==> src/rtl/hwlp_iv_gen_if.sv <==
// Configuration, control and IV-tuple signals of the hardware-loop IV generator.
// The master side configures and launches the nest; the slave side is the generator.
interface hwlp_iv_gen_if #(
  parameter int N_LP       = 4,
  parameter int NBIT_LP_IV = 8
);
  logic                         start_i;
  logic                         stall_i;
  logic [$clog2(N_LP+1)-1:0]    n_lp_i;
  logic [N_LP*NBIT_LP_IV-1:0]   lp_start_i;
  logic [N_LP*NBIT_LP_IV-1:0]   lp_end_i;
  logic [N_LP*NBIT_LP_IV-1:0]   lp_stride_i;
  logic [N_LP*NBIT_LP_IV-1:0]   loop_vars_o;
  logic                         hwlp_valid_o;
  logic [N_LP-1:0]              end_condition_lp_o;
  logic                         end_lp_o;
  logic                         busy_o;

  modport master (
    output start_i, stall_i, n_lp_i, lp_start_i, lp_end_i, lp_stride_i,
    input  loop_vars_o, hwlp_valid_o, end_condition_lp_o, end_lp_o, busy_o
  );

  modport slave (
    input  start_i, stall_i, n_lp_i, lp_start_i, lp_end_i, lp_stride_i,
    output loop_vars_o, hwlp_valid_o, end_condition_lp_o, end_lp_o, busy_o
  );
endinterface

==> src/rtl/hwlp_iv_gen.sv <==
// Hardware-loop induction-variable generator: walks a nest of up to N_LP counted loops
// (loop 0 innermost) and emits one IV tuple per unstalled cycle with end-condition flags.
module hwlp_iv_gen #(
  parameter int N_LP       = 4,
  parameter int NBIT_LP_IV = 8
) (
  input  logic            clk_i,
  input  logic            rst_n_i,
  hwlp_iv_gen_if.slave    bus
);
  localparam int NW = $clog2(N_LP+1);
  localparam int NB = NBIT_LP_IV;

  typedef enum logic [1:0] {
    IDLE = 2'd0,
    RUN  = 2'd1,
    DONE = 2'd2
  } state_e;

  state_e          state_r, state_s;
  logic [NB-1:0]   iv_r     [N_LP];
  logic [NB-1:0]   iv_s     [N_LP];
  logic [NB-1:0]   start_r  [N_LP];
  logic [NB-1:0]   end_r    [N_LP];
  logic [NB-1:0]   stride_r [N_LP];
  logic [NW-1:0]   n_lp_r;
  logic [NW-1:0]   n_lp_eff_s;
  logic [N_LP-1:0] ec_s;
  logic [N_LP-1:0] carry_s;
  logic            load_s;
  logic            adv_s;

  // End conditions from registered state; the extra MSB keeps iv+stride from wrapping.
  always_comb begin
    ec_s = '0;
    for (int k = 0; k < N_LP; k++) begin
      if (NW'(k) < n_lp_r) begin
        ec_s[k] = ({1'b0, iv_r[k]} + {1'b0, stride_r[k]}) >= {1'b0, end_r[k]};
      end else begin
        ec_s[k] = 1'b1;
      end
    end
  end

  // Ripple carry: loop k steps only when every inner loop is on its last iteration.
  always_comb begin
    carry_s    = '0;
    carry_s[0] = 1'b1;
    for (int k = 1; k < N_LP; k++) begin
      carry_s[k] = carry_s[k-1] & ec_s[k-1];
    end
  end

  // Clamp the requested loop count into 1..N_LP.
  always_comb begin
    if (bus.n_lp_i == '0) begin
      n_lp_eff_s = NW'(1);
    end else if (bus.n_lp_i > NW'(N_LP)) begin
      n_lp_eff_s = NW'(N_LP);
    end else begin
      n_lp_eff_s = bus.n_lp_i;
    end
  end

  assign adv_s = (state_r == RUN) & bus.start_i & ~bus.stall_i;

  // Next-state and next-IV logic; abort (start low) takes priority over stall and advance.
  always_comb begin
    state_s = state_r;
    iv_s    = iv_r;
    load_s  = 1'b0;
    case (state_r)
      IDLE: begin
        if (bus.start_i) begin
          state_s = RUN;
          load_s  = 1'b1;
          for (int k = 0; k < N_LP; k++) begin
            iv_s[k] = bus.lp_start_i[k*NB +: NB];
          end
        end else begin
          iv_s = '{default: '0};
        end
      end
      RUN: begin
        if (!bus.start_i) begin
          state_s = IDLE;
          iv_s    = '{default: '0};
        end else if (bus.stall_i) begin
          state_s = RUN;
        end else begin
          for (int k = 0; k < N_LP; k++) begin
            if (carry_s[k] && ec_s[k]) begin
              iv_s[k] = start_r[k];
            end else if (carry_s[k]) begin
              iv_s[k] = iv_r[k] + stride_r[k];
            end else begin
              iv_s[k] = iv_r[k];
            end
          end
          if (&ec_s) begin
            state_s = DONE;
          end else begin
            state_s = RUN;
          end
        end
      end
      DONE: begin
        if (!bus.start_i) begin
          state_s = IDLE;
          iv_s    = '{default: '0};
        end else begin
          state_s = DONE;
        end
      end
      default: begin
        state_s = IDLE;
        iv_s    = '{default: '0};
      end
    endcase
  end

  // State and IV registers.
  always_ff @(posedge clk_i or negedge rst_n_i) begin
    if (!rst_n_i) begin
      state_r <= IDLE;
      iv_r    <= '{default: '0};
    end else begin
      state_r <= state_s;
      iv_r    <= iv_s;
    end
  end

  // Configuration captured once at launch; zero strides become 1.
  always_ff @(posedge clk_i or negedge rst_n_i) begin
    if (!rst_n_i) begin
      n_lp_r   <= '0;
      start_r  <= '{default: '0};
      end_r    <= '{default: '0};
      stride_r <= '{default: '0};
    end else if (load_s) begin
      n_lp_r <= n_lp_eff_s;
      for (int k = 0; k < N_LP; k++) begin
        start_r[k]  <= bus.lp_start_i[k*NB +: NB];
        end_r[k]    <= bus.lp_end_i[k*NB +: NB];
        stride_r[k] <= (bus.lp_stride_i[k*NB +: NB] == '0) ? NB'(1) : bus.lp_stride_i[k*NB +: NB];
      end
    end
  end

  // Output drive: IV tuple straight from registers, flags qualified by valid.
  always_comb begin
    bus.loop_vars_o = '0;
    for (int k = 0; k < N_LP; k++) begin
      bus.loop_vars_o[k*NB +: NB] = iv_r[k];
    end
    bus.hwlp_valid_o       = adv_s;
    bus.end_condition_lp_o = adv_s ? ec_s : '0;
    bus.end_lp_o           = adv_s & (&ec_s);
    bus.busy_o             = (state_r == RUN);
  end
endmodule

==> src/flat_wrapper.sv <==
// flat-port wrapper written by rule: the top's interface ports become plain ports
module hwlp_iv_gen_flat 
#(
  parameter int N_LP       = 4,
  parameter int NBIT_LP_IV = 8
)
  (clk_i, rst_n_i, bus_start_i, bus_stall_i, bus_n_lp_i, bus_lp_start_i, bus_lp_end_i, bus_lp_stride_i, bus_loop_vars_o, bus_hwlp_valid_o, bus_end_condition_lp_o, bus_end_lp_o, bus_busy_o);
  hwlp_iv_gen_if #(.N_LP(N_LP), .NBIT_LP_IV(NBIT_LP_IV)) bus_i ();
  input  logic clk_i;
  input  logic rst_n_i;
  input wire logic [$bits(bus_i.start_i)-1:0] bus_start_i;
  input wire logic [$bits(bus_i.stall_i)-1:0] bus_stall_i;
  input wire logic [$bits(bus_i.n_lp_i)-1:0] bus_n_lp_i;
  input wire logic [$bits(bus_i.lp_start_i)-1:0] bus_lp_start_i;
  input wire logic [$bits(bus_i.lp_end_i)-1:0] bus_lp_end_i;
  input wire logic [$bits(bus_i.lp_stride_i)-1:0] bus_lp_stride_i;
  output wire logic [$bits(bus_i.loop_vars_o)-1:0] bus_loop_vars_o;
  output wire logic [$bits(bus_i.hwlp_valid_o)-1:0] bus_hwlp_valid_o;
  output wire logic [$bits(bus_i.end_condition_lp_o)-1:0] bus_end_condition_lp_o;
  output wire logic [$bits(bus_i.end_lp_o)-1:0] bus_end_lp_o;
  output wire logic [$bits(bus_i.busy_o)-1:0] bus_busy_o;
  assign bus_i.start_i = bus_start_i;
  assign bus_i.stall_i = bus_stall_i;
  assign bus_i.n_lp_i = bus_n_lp_i;
  assign bus_i.lp_start_i = bus_lp_start_i;
  assign bus_i.lp_end_i = bus_lp_end_i;
  assign bus_i.lp_stride_i = bus_lp_stride_i;
  assign bus_loop_vars_o = bus_i.loop_vars_o;
  assign bus_hwlp_valid_o = bus_i.hwlp_valid_o;
  assign bus_end_condition_lp_o = bus_i.end_condition_lp_o;
  assign bus_end_lp_o = bus_i.end_lp_o;
  assign bus_busy_o = bus_i.busy_o;
  hwlp_iv_gen #(.N_LP(N_LP), .NBIT_LP_IV(NBIT_LP_IV)) u_core (.clk_i(clk_i), .rst_n_i(rst_n_i), .bus(bus_i));
endmodule
==> config.mk <==
export PLATFORM = asap7
export DESIGN_NAME = hwlp_iv_gen_flat
export DESIGN_NICKNAME = d
export VERILOG_FILES = /design/src/rtl/hwlp_iv_gen_if.sv /design/src/rtl/hwlp_iv_gen.sv /design/src/flat_wrapper.sv
export SDC_FILE = /design/constraint.sdc
export NUM_CORES = 1
export LEC_CHECK = 0
export BUFFER_PORTS_ARGS = -buffer_cell BUFx2_ASAP7_75t_R
export CAP_MARGIN = 20
export CORE_ASPECT_RATIO = 0.7
export CORE_MARGIN = 0.75
export CORE_UTILIZATION = 53
export CORNER = WC
export CTS_CLUSTER_SIZE = 20
export DETAILED_ROUTE_END_ITERATION = 12
export HOLD_SLACK_MARGIN = 8.0
export PLACE_DENSITY_LB_ADDON = 0.25
export SYNTH_ARGS = -nofsm -noshare
export SYNTH_HDL_FRONTEND = slang
export SYNTH_SLANG_ARGS = --single-unit
==> constraint.sdc <==
# times in ps, capacitances in fF
create_clock -name clk_i -period 930 [get_ports clk_i]
set_input_delay 186 -clock clk_i [delete_from_list [all_inputs] [get_ports clk_i]]
set_output_delay 186 -clock clk_i [all_outputs]
set_load 5 [all_outputs]
After elaboration in Yosys (flattened, before gate mapping) --
Index checks and enable logic that the tools add are counted.
Operators by class: reductions and logical operators 14, $add $sub $neg 8, equal/unequal tests 8, muxes and demuxes 31, $lt $le $gt $ge 9, bitwise operators 6
Operator list (number):
- 32-bit two-way mux | 4
- 32-bit one-hot mux with 3 select lines | 1
- 8-bit two-way mux | 11
- 8-bit by 8-bit adder with 9-bit output | 4
- 9-bit by 8-bit greater-or-equal comparator with 1-bit output | 4
- 8-bit adder | 4
- 8-bit logical NOT | 4
- 4-bit by 2-bit != test with 1-bit output (second input constant) | 3
- 2-bit two-way mux | 5
- 3-bit AND reduction | 3
- 1-bit by 3-bit less-than comparator with 1-bit output (first input constant) | 2
- 2-bit by 3-bit less-than comparator with 1-bit output (first input constant) | 2
- 1-bit two-way mux | 6
- 3-bit two-way mux | 2
- 2-bit one-hot mux with 3 select lines | 1
- 1-bit AND | 5
- 4-bit two-way mux | 1
- 2-bit != test (second input constant) | 2
- 4-bit AND reduction | 1
- 3-bit > comparator (second input constant) | 1
- 1-bit logical AND | 3
- 3-bit logical NOT | 1
- 3-bit != test (second input constant) | 1
- 2-bit by 1-bit == test with 1-bit output (second input constant) | 1
- 4 further kinds | 4
Word-level totals: input bits 103, output and inout bits 39, flip-flop bits (word level) 133, logic and storage cells 94

Logic depth before layout (Yosys ltp) --
Gate-level depths: netlist of the first run.
depth in word-level cells 10, depth in mapped cells 18, mapped depth without buffers 17

Worst setup path after synthesis of the first run --
OpenSTA, ideal clock, no wires.
path kind register -> output, start register u_core.iv_r (netlist bit u_core.bus.loop_vars_o[24]), end output bus_end_lp_o, buffers on the path 1, required time 744.0 ps, cell stages (with the launch flop) 18, arrival 883.4 ps, slack -139.4 ps, path through DFFASRHQNx1 -> OR2x2 -> FAx1 -> INVx1 -> FAx1 -> FAx1 -> MAJx2 -> MAJx2 -> INVx1 -> FAx1 -> XNOR2x2 -> XNOR2x2 -> AO21x1 -> AO222x2 -> AO21x1 -> BUFx2 -> AND2x2 -> AND2x2
Between the ends: word-level cells in the longest chain between the ends 5
Ends and longest elaborated chain:
- start: declaration | RTL line hwlp_iv_gen.sv:21 | logic [NB-1:0] iv_r [N_LP];
- start signal: assignment | RTL line hwlp_iv_gen.sv:129 | iv_r <= iv_s;
- 8-bit by 8-bit adder with 9-bit output | RTL line hwlp_iv_gen.sv:38 | ec_s[k] = ({1'b0, iv_r[k]} + {1'b0, stride_r[k]}) >= {1'b0, end_r[k]};
- 9-bit by 8-bit greater-or-equal comparator with 1-bit output | RTL line hwlp_iv_gen.sv:38
- 1-bit two-way mux | RTL line hwlp_iv_gen.sv:37 | if (NW'(k) < n_lp_r) begin
- 4-bit AND reduction | RTL line hwlp_iv_gen.sv:158 | bus.end_lp_o = adv_s & (&ec_s);
- 1-bit AND | RTL line hwlp_iv_gen.sv:158
- end: declaration | RTL line flat_wrapper.sv:20 | output wire logic [$bits(bus_i.end_lp_o)-1:0] bus_end_lp_o;
No other way between the ends.

Worst setup path after layout of the first run --
start register u_core.stride_r[0] in the netlist's numbering, end output bus_end_lp_o
Between the ends: word-level cells in the longest chain between the ends 5
Ends and longest elaborated chain:
- start: declaration | RTL line hwlp_iv_gen.sv:25 | logic [NB-1:0] stride_r [N_LP];
- start signal: indexed assignment | RTL line hwlp_iv_gen.sv:145 | stride_r[k] <= (bus.lp_stride_i[k*NB +: NB] == '0) ? NB'(1) : bus.lp_stride_i[k*NB +: NB];
- 8-bit by 8-bit adder with 9-bit output | RTL line hwlp_iv_gen.sv:38
- 9-bit by 8-bit greater-or-equal comparator with 1-bit output | RTL line hwlp_iv_gen.sv:38
- 1-bit two-way mux | RTL line hwlp_iv_gen.sv:37
- 4-bit AND reduction | RTL line hwlp_iv_gen.sv:158
- 1-bit AND | RTL line hwlp_iv_gen.sv:158
No other way between the ends.

==> key figures, run 1 <==
Route
  • Post-DRT Antenna Nets: 0
  • Vias after detailed routing: 9462
  • Vias/cell: 7.48
  • Routed WL: 2.76 mm
  • M3 wire len: 1.23 mm
  • Residual DRC: 0
  • DRT Pass-1 Iters: 4
  • Initial DRC count: 274
  • M2 WL: 1.11 mm
  • Avg WL per Cell: 2.18 microns
  • M4 Wirelength: 357 microns

Synthesis
  • Sequential cell area fraction in the yosys report: 40.8%
  • Fraction of registers with async set or reset after synthesis: 100%
  • Syn Area/Cell: 0.144 sq um
  • Xor and xnor fraction of the mapped netlist area: 5.75%
  • Yosys Warn Count: 1
  • Area share of fa/ha/maj cells after synthesis: 3.82%
  • Cell variety after synth: 43
  • Yosys reg bits: 133
  • Synthesized area: 124 sq um
  • Simple-gate share of the synthesized area: 18.5%
  • Cells after synthesis: 857
  • Largest family of logic cells by synthesized area: compound AO/OA/AOI/OAI gates
  • Compound-Gate Fraction of Synth Area: 24.6%
  • Post-synth top flop: DFFASRHQNx1

Place
  • Post-DP HPWL: 2.01 mm
  • Port bufs: 141
  • GP Congestion: 0.573
  • Dpl cells: 1215

Worst setup path
  • CP endpoint kind: primary output
  • CP required: 744 ps
  • Critical Path AT: 919 ps
  • Crit-path cells: OR2x2, FAx1, INVx1, FAx1, FAx1, MAJx2, MAJx2, INVx2, FAx1, XNOR2x2, XNOR2x2, AO21x1, AO222x2, AO21x1, AND2x4, AND2x4, BUFx6f
  • Crit path kind: reg2out
  • CP dominant cell by count: FAx1
  • CP max-delay cell: DFFASRHQNx1
  • CP Max Fanout: 2
  • Nature of the critical path startpoint: flop
  • Slowest stage delay, CP: 92 ps

STA
  • Post-route setup slack: -175 ps
  • Final period utilization: 119%
  • Achievable Freq: 0.905 GHz
  • Worst Tran Pin Value: 296 ps
  • # setup viols final: 4
  • Unrepaired setup endpoints after global routing: true
  • Headroom to the max-slew limit: 7.56%
  • Fin. max-slew vios: 0
  • Min Tclk post-route: 1105 ps
  • Final Hold Viols: 0
  • Clk_skew: 13.6 ps

Floorplan
  • Row cnt: 47
  • Chip height: 14.3 microns
  • Initial core utilization: 53.5%
  • IO Pins: 142
  • DIE AREA: 282 sq um
  • Core Box Area: 231 sq um
  • Die X: 19.8 microns

Final layout
  • Most frequent cells in the layout: BUFx2, DFFASRHQNx1, TIEHIx1
  • Final nets: 1271
  • Fill count: 1243
  • Diodes inserted: 0
  • Non-Filler Instances: 1265
  • Commonest non-fill, non-tap cell in the layout: BUFx2
  • Fraction of layout cells with a size suffix above 1: 38.8%
  • Area grow syn2layout: 20.6%

Status
  • Failing checks: setup timing
  • Status: finished with violations

Clock tree
  • Clk Latency, worst-skew pair: 131 ps
  • Clock sink count: 133
  • Reg clk slew, reported paths: 23 ps
  • Clock buffer depth: 2
  • Num CTS Buffers: 17
  • CTS tree: done
  • H-tree depth: 4
  • Clock root buffer: BUFx4

Worst hold path
  • Min-delay worst type: reg2reg

Job
  • Max cap viols: 0

GRT
  • Largest net degree at the start of global routing: 78
  • GRT overflow: 0
  • Total track usage: 12.0%
  • Vias in the first global route: 8351
  • First-pass GRT wire length: 4.31 mm
-- logic make-up (layout without fill, tap and decap cells) --
family | after synthesis | count (layout)
AOI/OAI and AO/OA | 257 | 257
xor gates and xnor gates | 44 | 44
adders and majority gates | 31 | 31
buffers and inverters | 144 | 326
DFF | 133 | 133
other | 1 | 133
and+or+nand+nor | 247 | 247
-- layout make-up --
type	count	area, sq um	share of cell area [%]
inverter	97	4.32	2.89
tie	133	5.82	3.90
multi-input combinational	579	65.4	43.8
timing repair buffer	198	15.0	10.0
clock inverter	4	0.335	0.225
tap	94	2.74	1.84
clock buffer	27	5.16	3.46
sequential	133	50.4	33.8
-- synth_stat cells (all sizes together) (4+ instances only) --
cell       count  share of area, %
AND2          59               4.2
AND3          18               1.3
AND4          12              0.99
AO21         110               7.8
AO221          8              0.94
AOI21         10              0.94
AOI211        10               1.4
BUF           47               3.1
DFFASRHQN    133                41
FA             9               1.5
INV           97               3.4
MAJ           22               2.3
NAND2         38               2.7
NOR2          54               3.9
NOR3           6              0.78
OA21          13               1.1
OA211         26               2.5
OA22          27               3.2
OA222          5              0.71
OA31          10               1.8
OAI21         21               2.0
OAI22          4              0.47
OR2            8              0.57
OR3           25               1.8
OR4           18               1.5
OR5            6              0.57
XNOR2         29               3.8
XOR2          15               2.0
-- worst paths after layout --
check,from,to,slack (ps),depth (start not counted)
worst max-delay path,u_core.stride_r[0],bus_end_lp_o,-175,17
worst min-delay path,u_core.start_r[18],u_core.start_r[18],82,1
worst max register to register,u_core.bus.loop_vars_o[0],u_core.bus.loop_vars_o[24],21,14
worst min register to register,u_core.start_r[18],u_core.start_r[18],82,1
max in group asynchronous,rst_n_i,u_core.end_r[27],626,2
min in group asynchronous,rst_n_i,u_core.end_r[5],87,1
-- metal layers --
metal | up-vias | global-route usage (%) | part of all wire [%]
M7 | - | 0 | 0
M6 | 0 | 0 | 0
M5 | 0 | 2.83 | 2.6
M4 | 103 | 4.05 | 13
M3 | 716 | 21.1 | 44
M2 | 5220 | 31.6 | 40
M1 | 3423 | - | -
-- state kept, by name, indices dropped and copies added (netlist names) --
register	count
u_core.state_r	2
u_core.end_r	32
u_core.bus.loop_vars_o	32
u_core.stride_r	32
u_core.start_r	32
u_core.n_lp_r	3
-- metrics by stage --
step,utilization (%),instance area [sq um],hold WS [ps],worst slack (ps),TNS (ps)
final,64.6,149,82.1,-175,-470
after global routing,64.6,149,75.9,-215,-623
after CTS,64.3,148,82.2,-175,-475
after detailed placement,61.4,142,81.8,-63.0,-100
after global placement,61.4,142,81.8,-46.1,-66.1
after floorplan,-,130,78.3,-72.4,-106
-- worst max-delay path, delay by kind of cell, from the launching register on --
kind                       cells  cell delay [ps]
adders and majority gates      6              271
buffers and inverters          3               74
DFF                            1               92
xor gates and xnor gates       2              107
and+or+nand+nor                3              109
AOI/OAI and AO/OA              3              140
-- repair_timing --
item                                    4_1_cts  5_1_grt
cloned                                        0        0
endpoints found under the setup margin        4        5
pin swaps                                    19       15
hold buffers                                  0        0
resized for setup                            12        8
setup buffers                                12        7
Power of run 1 is not shown: default switching activity piles up to over one toggle a cycle in this logic, so the estimate is an artifact.
==> inputs of run 2 (changes only) <==
CORE_UTILIZATION = 50   (was 53)
==> run 2 against run 1 <==
Net effect:
- the run still ends with setup timing unresolved
- wire length up 0.65%
- sequential share of layout area up 0.11 points
- critical path type unchanged
- final area down 0.32%
- critical path depth unchanged
- die area up 5.5%
==> key figures, run 2 (synthesis gave the netlist of run 1 again) <==
Worst setup path
  • Critical Path AT: 916 ps
  • Crit path kind: reg2out
  • Slowest stage delay, CP: 92 ps
  • CP max-delay cell: DFFASRHQNx1
  • Crit-path cells: OR2x2, FAx1, INVx1, FAx1, FAx1, MAJx2, MAJx2, INVx2, FAx1, XNOR2x2, XNOR2x2, AO21x1, AO222x2, AO21x1, AND2x4, AND2x4, BUFx6f
  • CP required: 744 ps
  • CP endpoint kind: primary output
  • CP Max Fanout: 2
  • CP dominant cell by count: FAx1
  • Reg-to-reg slack, setup: 32 ps
  • Nature of the critical path startpoint: flop

STA
  • Hold WS: 83.0 ps
  • Fin. max-slew vios: 0
  • # setup viols final: 4
  • Min Tclk post-route: 1102 ps
  • Achievable Freq: 0.908 GHz
  • Headroom to the max-slew limit: 10.5%
  • Clk_skew: 8.14 ps
  • Worst Tran Pin Value: 287 ps
  • Final period utilization: 118%
  • Setup TNS: -463 ps
  • Final Hold Viols: 0
  • Unrepaired setup endpoints after global routing: true
  • Post-route setup slack: -172 ps

Final layout
  • Diodes inserted: 0
  • Most frequent cells in the layout: BUFx2, DFFASRHQNx1, TIEHIx1
  • Final nets: 1275
  • Commonest non-fill, non-tap cell in the layout: BUFx2
  • Multi-input combinational cell area: 65.3 sq um
  • Final instance area: 149 sq um
  • Area grow syn2layout: 20.2%
  • Fraction of layout cells with a size suffix above 1: 38.9%
  • Reg area: 50.4 sq um
  • Fill count: 1340

Status
  • Failing checks: setup timing
  • Status: finished with violations

Route
  • Routed WL: 2.78 mm
  • Residual DRC: 0
  • Vias/cell: 7.41
  • DRT Pass-1 Iters: 4
  • Post-DRT Antenna Nets: 0
  • Initial DRC count: 258
  • Avg WL per Cell: 2.18 microns
  • Vias after detailed routing: 9424

Floorplan
  • Initial core utilization: 50.9%
  • Chip height: 14.7 microns
  • Die X: 20.3 microns
  • Core Box Area: 243 sq um
  • IO Pins: 142
  • DIE AREA: 297 sq um
  • Row cnt: 48

Place
  • Post-DP HPWL: 2.02 mm
  • Placed cell areas: 142 sq um
  • GP Congestion: 0.562
  • Port bufs: 141

GRT
  • Vias in the first global route: 8288
  • Largest net degree at the start of global routing: 71
  • Total track usage: 11.5%
  • GRT overflow: 0
  • First-pass GRT wire length: 4.31 mm

Clock tree
  • Num CTS Buffers: 17
  • Clk Latency, worst-skew pair: 126 ps
  • Clock sink count: 133
  • Reg clk slew, reported paths: 23 ps
  • Clock root buffer: BUFx4
  • H-tree depth: 4
  • Clock buffer depth: 2
  • CTS tree: done

Worst hold path
  • Min-delay worst type: reg2reg

Job
  • Max cap viols: 0
## run 2: path summary, 6_finish.rpt
| check | from | end | depth (start not counted) |
|---|---|---|---|
| max | u_core.bus.loop_vars_o[24] | bus_end_lp_o | 17 |
| min | u_core.start_r[21] | u_core.start_r[21] | 1 |
| max reg2reg | u_core.bus.loop_vars_o[16] | u_core.bus.loop_vars_o[27] | 18 |
| min reg2reg | u_core.start_r[21] | u_core.start_r[21] | 1 |
| max in group asynchronous | rst_n_i | u_core.bus.loop_vars_o[20] | 2 |
| min in group asynchronous | rst_n_i | u_core.end_r[2] | 1 |
## run 2: routing by layer
layer  vias to the layer above  GRT usage, %  wire [microns]
M1                        3432             -               -
M2                        5266          29.7            1140
M3                         627          20.9            1240
M4                          99          3.47             320
M5                           0          2.53              76
M6                           0             0               0
M7                           -             0               0
## run 2: layout make-up
class	count	share of cell area [%]
clock inverters	7	0.373
repair buffers	202	10.2
flip-flops and latches	133	33.9
inverters	97	2.89
well taps	96	1.88
clock buffers	25	2.88
multi-input cells	579	43.9
tie cells	133	3.91
## run 2: metrics by stage
step	setup slack, ps	instances	utilization, %
final	-172	1272	61.2
after global routing	-207	1272	61.2
after CTS	-168	1266	61.0
after detailed placement	-52.7	1224	58.6
after global placement	-45.9	1224	58.6
after floorplan	-72.4	989	-
## run 2: what timing repair did
action	CTS	global route
hold buffers	0	0
endpoints found under the setup margin	4	5
setup buffers	10	6
pin swaps	14	7
resized for setup	8	2
## run 2: critical path, delay by kind of cell (launching register included)
family          cells  cell delay (ps)
xor+xnor            2              108
buf+inv             3               73
simple gates        3              110
flops               1               92
compound gates      3              140
fa+ha+maj           6              266
Power of run 2 is left out for the same reason.
==> inputs of run 3 (changes only) <==
CORE_MARGIN = 1   (was 0.75)
SKIP_LAST_GASP = 1   (was default)
==> run 3 against run 2 <==
Net effect:
- the flow still finishes with violations (setup timing)
- first-iteration DRC count increased by 17%
- hold slack worse by 6.9 ps
- cell count increased by 0.31%
- utilization up 0.33 points
- clock-buffer cell count up 2
- clock skew grew 0.37 ps
- sequential share of layout area shrank 0.18 points
- setup slack got worse by 0.93 ps
- global-route usage fell by 0.49 points
- critical path depth unchanged
- critical endpoint unchanged
==> key figures, run 3 (synthesis gave the netlist of run 1 again) <==
GRT
  • GRT overflow: 0
  • Largest net degree at the start of global routing: 67
  • First-pass GRT wire length: 4.39 mm
  • Total track usage: 11.0%
  • Vias in the first global route: 8520

Floorplan
  • Chip height: 15.2 microns
  • Die X: 20.8 microns
  • Row cnt: 48
  • Initial core utilization: 50.9%
  • IO Pins: 142
  • Core Box Area: 243 sq um
  • DIE AREA: 315 sq um

STA
  • Unrepaired setup endpoints after global routing: true
  • Clk_skew: 8.51 ps
  • Final period utilization: 119%
  • Final Hold Viols: 0
  • # setup viols final: 4
  • Headroom to the max-slew limit: 19.2%
  • Worst Tran Pin Value: 259 ps
  • Min Tclk post-route: 1102 ps
  • Achievable Freq: 0.907 GHz
  • Post-route setup slack: -172 ps
  • Fin. max-slew vios: 0

Worst setup path
  • CP endpoint kind: primary output
  • CP required: 744 ps
  • CP dominant cell by count: FAx1
  • CP Max Fanout: 2
  • Critical Path AT: 916 ps
  • R2r startpoint: u_core.stride_r[8]
  • Crit-path cells: OR2x2, FAx1, INVx1, FAx1, FAx1, MAJx2, MAJx2, INVx2, FAx1, XNOR2x2, XNOR2x2, AO21x1, AO222x2, AO21x1, AND2x4, AND2x4, BUFx3
  • Worst R2R Path Depth: 18
  • Nature of the critical path startpoint: flop
  • CP max-delay cell: DFFASRHQNx1
  • Slowest stage delay, CP: 93 ps
  • Reg-to-reg slack, setup: 17 ps
  • R2R Path End: u_core.bus.loop_vars_o[25]
  • Crit path kind: reg2out

Place
  • Port bufs: 141
  • Placed cell areas: 142 sq um
  • Dpl cells: 1223
  • GP Congestion: 0.569
  • Post-DP HPWL: 2.08 mm

Clock tree
  • Clock root buffer: BUFx4
  • Num CTS Buffers: 17
  • Clk Latency, worst-skew pair: 125 ps
  • H-tree depth: 4
  • Clock sink count: 133
  • CTS tree: done
  • Reg clk slew, reported paths: 22 ps
  • Clock buffer depth: 2

Route
  • Avg WL per Cell: 2.24 microns
  • Vias after detailed routing: 9354
  • DRT Pass-1 Iters: 4
  • Residual DRC: 0
  • Routed WL: 2.86 mm
  • Post-DRT Antenna Nets: 0
  • Vias/cell: 7.33
  • Initial DRC count: 303

Final layout
  • Diodes inserted: 0
  • Area grow syn2layout: 20.9%
  • Fraction of layout cells with a size suffix above 1: 39.3%
  • Most frequent cells in the layout: BUFx2, DFFASRHQNx1, TIEHIx1
  • Final instance area: 149 sq um
  • Non-Filler Instances: 1276
  • Final nets: 1279
  • Commonest non-fill, non-tap cell in the layout: BUFx2

Status
  • Status: finished with violations
  • Failing checks: setup timing

Worst hold path
  • Min-delay worst type: in2async

Job
  • Max cap viols: 0
## run 3: how the worst max path moves through the flow
stage | to | start | depth (start not counted) | slack [ps]
final | bus_end_lp_o | u_core.bus.loop_vars_o[24] | 17 | -172
after global routing | bus_end_lp_o | u_core.bus.loop_vars_o[24] | 17 | -204
after CTS | bus_end_lp_o | u_core.stride_r[0] | 17 | -171
after detailed placement | bus_end_lp_o | u_core.stride_r[0] | 17 | -52
after global placement | bus_end_lp_o | u_core.stride_r[0] | 17 | -46
after floorplan | bus_end_lp_o | u_core.bus.loop_vars_o[24] | 17 | -72
## run 3: layer usage
metal | track usage (%) | wire length (microns) | vias to the layer above
M1 | - | - | 3440
M2 | 27.5 | 1130 | 5182
M3 | 20.1 | 1300 | 634
M4 | 3.81 | 342 | 98
M5 | 2.75 | 89 | 0
M6 | 0 | 0 | 0
M7 | 0 | 0 | -
## run 3: timing repair
item                                    in CTS  in global routing
pin swaps                                   17                  5
cloned                                       0                  0
resized for setup                            9                  4
hold buffers                                 0                  0
endpoints found under the setup margin       4                  5
setup buffers                               14                  7
hold endpoints to repair                     0                  0
## run 3: worst max-delay path: cells and delay by family, from the launching register on
family                     cells  cell delay (ps)
xor gates and xnor gates       2              108
DFF                            1               93
AOI/OAI and AO/OA              3              140
buffers and inverters          3               78
adders and majority gates      6              263
and+or+nand+nor                3              109
## run 3: cell type report
| class | count | area, sq um |
|---|---|---|
| inverter | 97 | 4.33 |
| clock inverter | 5 | 0.408 |
| sequential | 133 | 50.4 |
| fill | 1357 | 93.4 |
| timing repair buffer | 206 | 15.5 |
| tie | 133 | 5.82 |
| clock buffer | 27 | 4.90 |
| tap | 96 | 2.80 |
| multi-input combinational | 579 | 65.3 |
## run 3: through the flow
step                      hold slack [ps]  TNS [ps]  util (%)  setup WS (ps)
after floorplan                      78.3      -106         -          -72.4
after global placement               81.3     -65.7      58.6          -45.9
after CTS                            82.4      -467      61.3           -171
after detailed placement             82.5     -77.0      58.6          -51.8
final                                76.1      -462      61.6           -172
after global routing                 76.6      -589      61.6           -204
Power of run 3 is left out for the same reason.
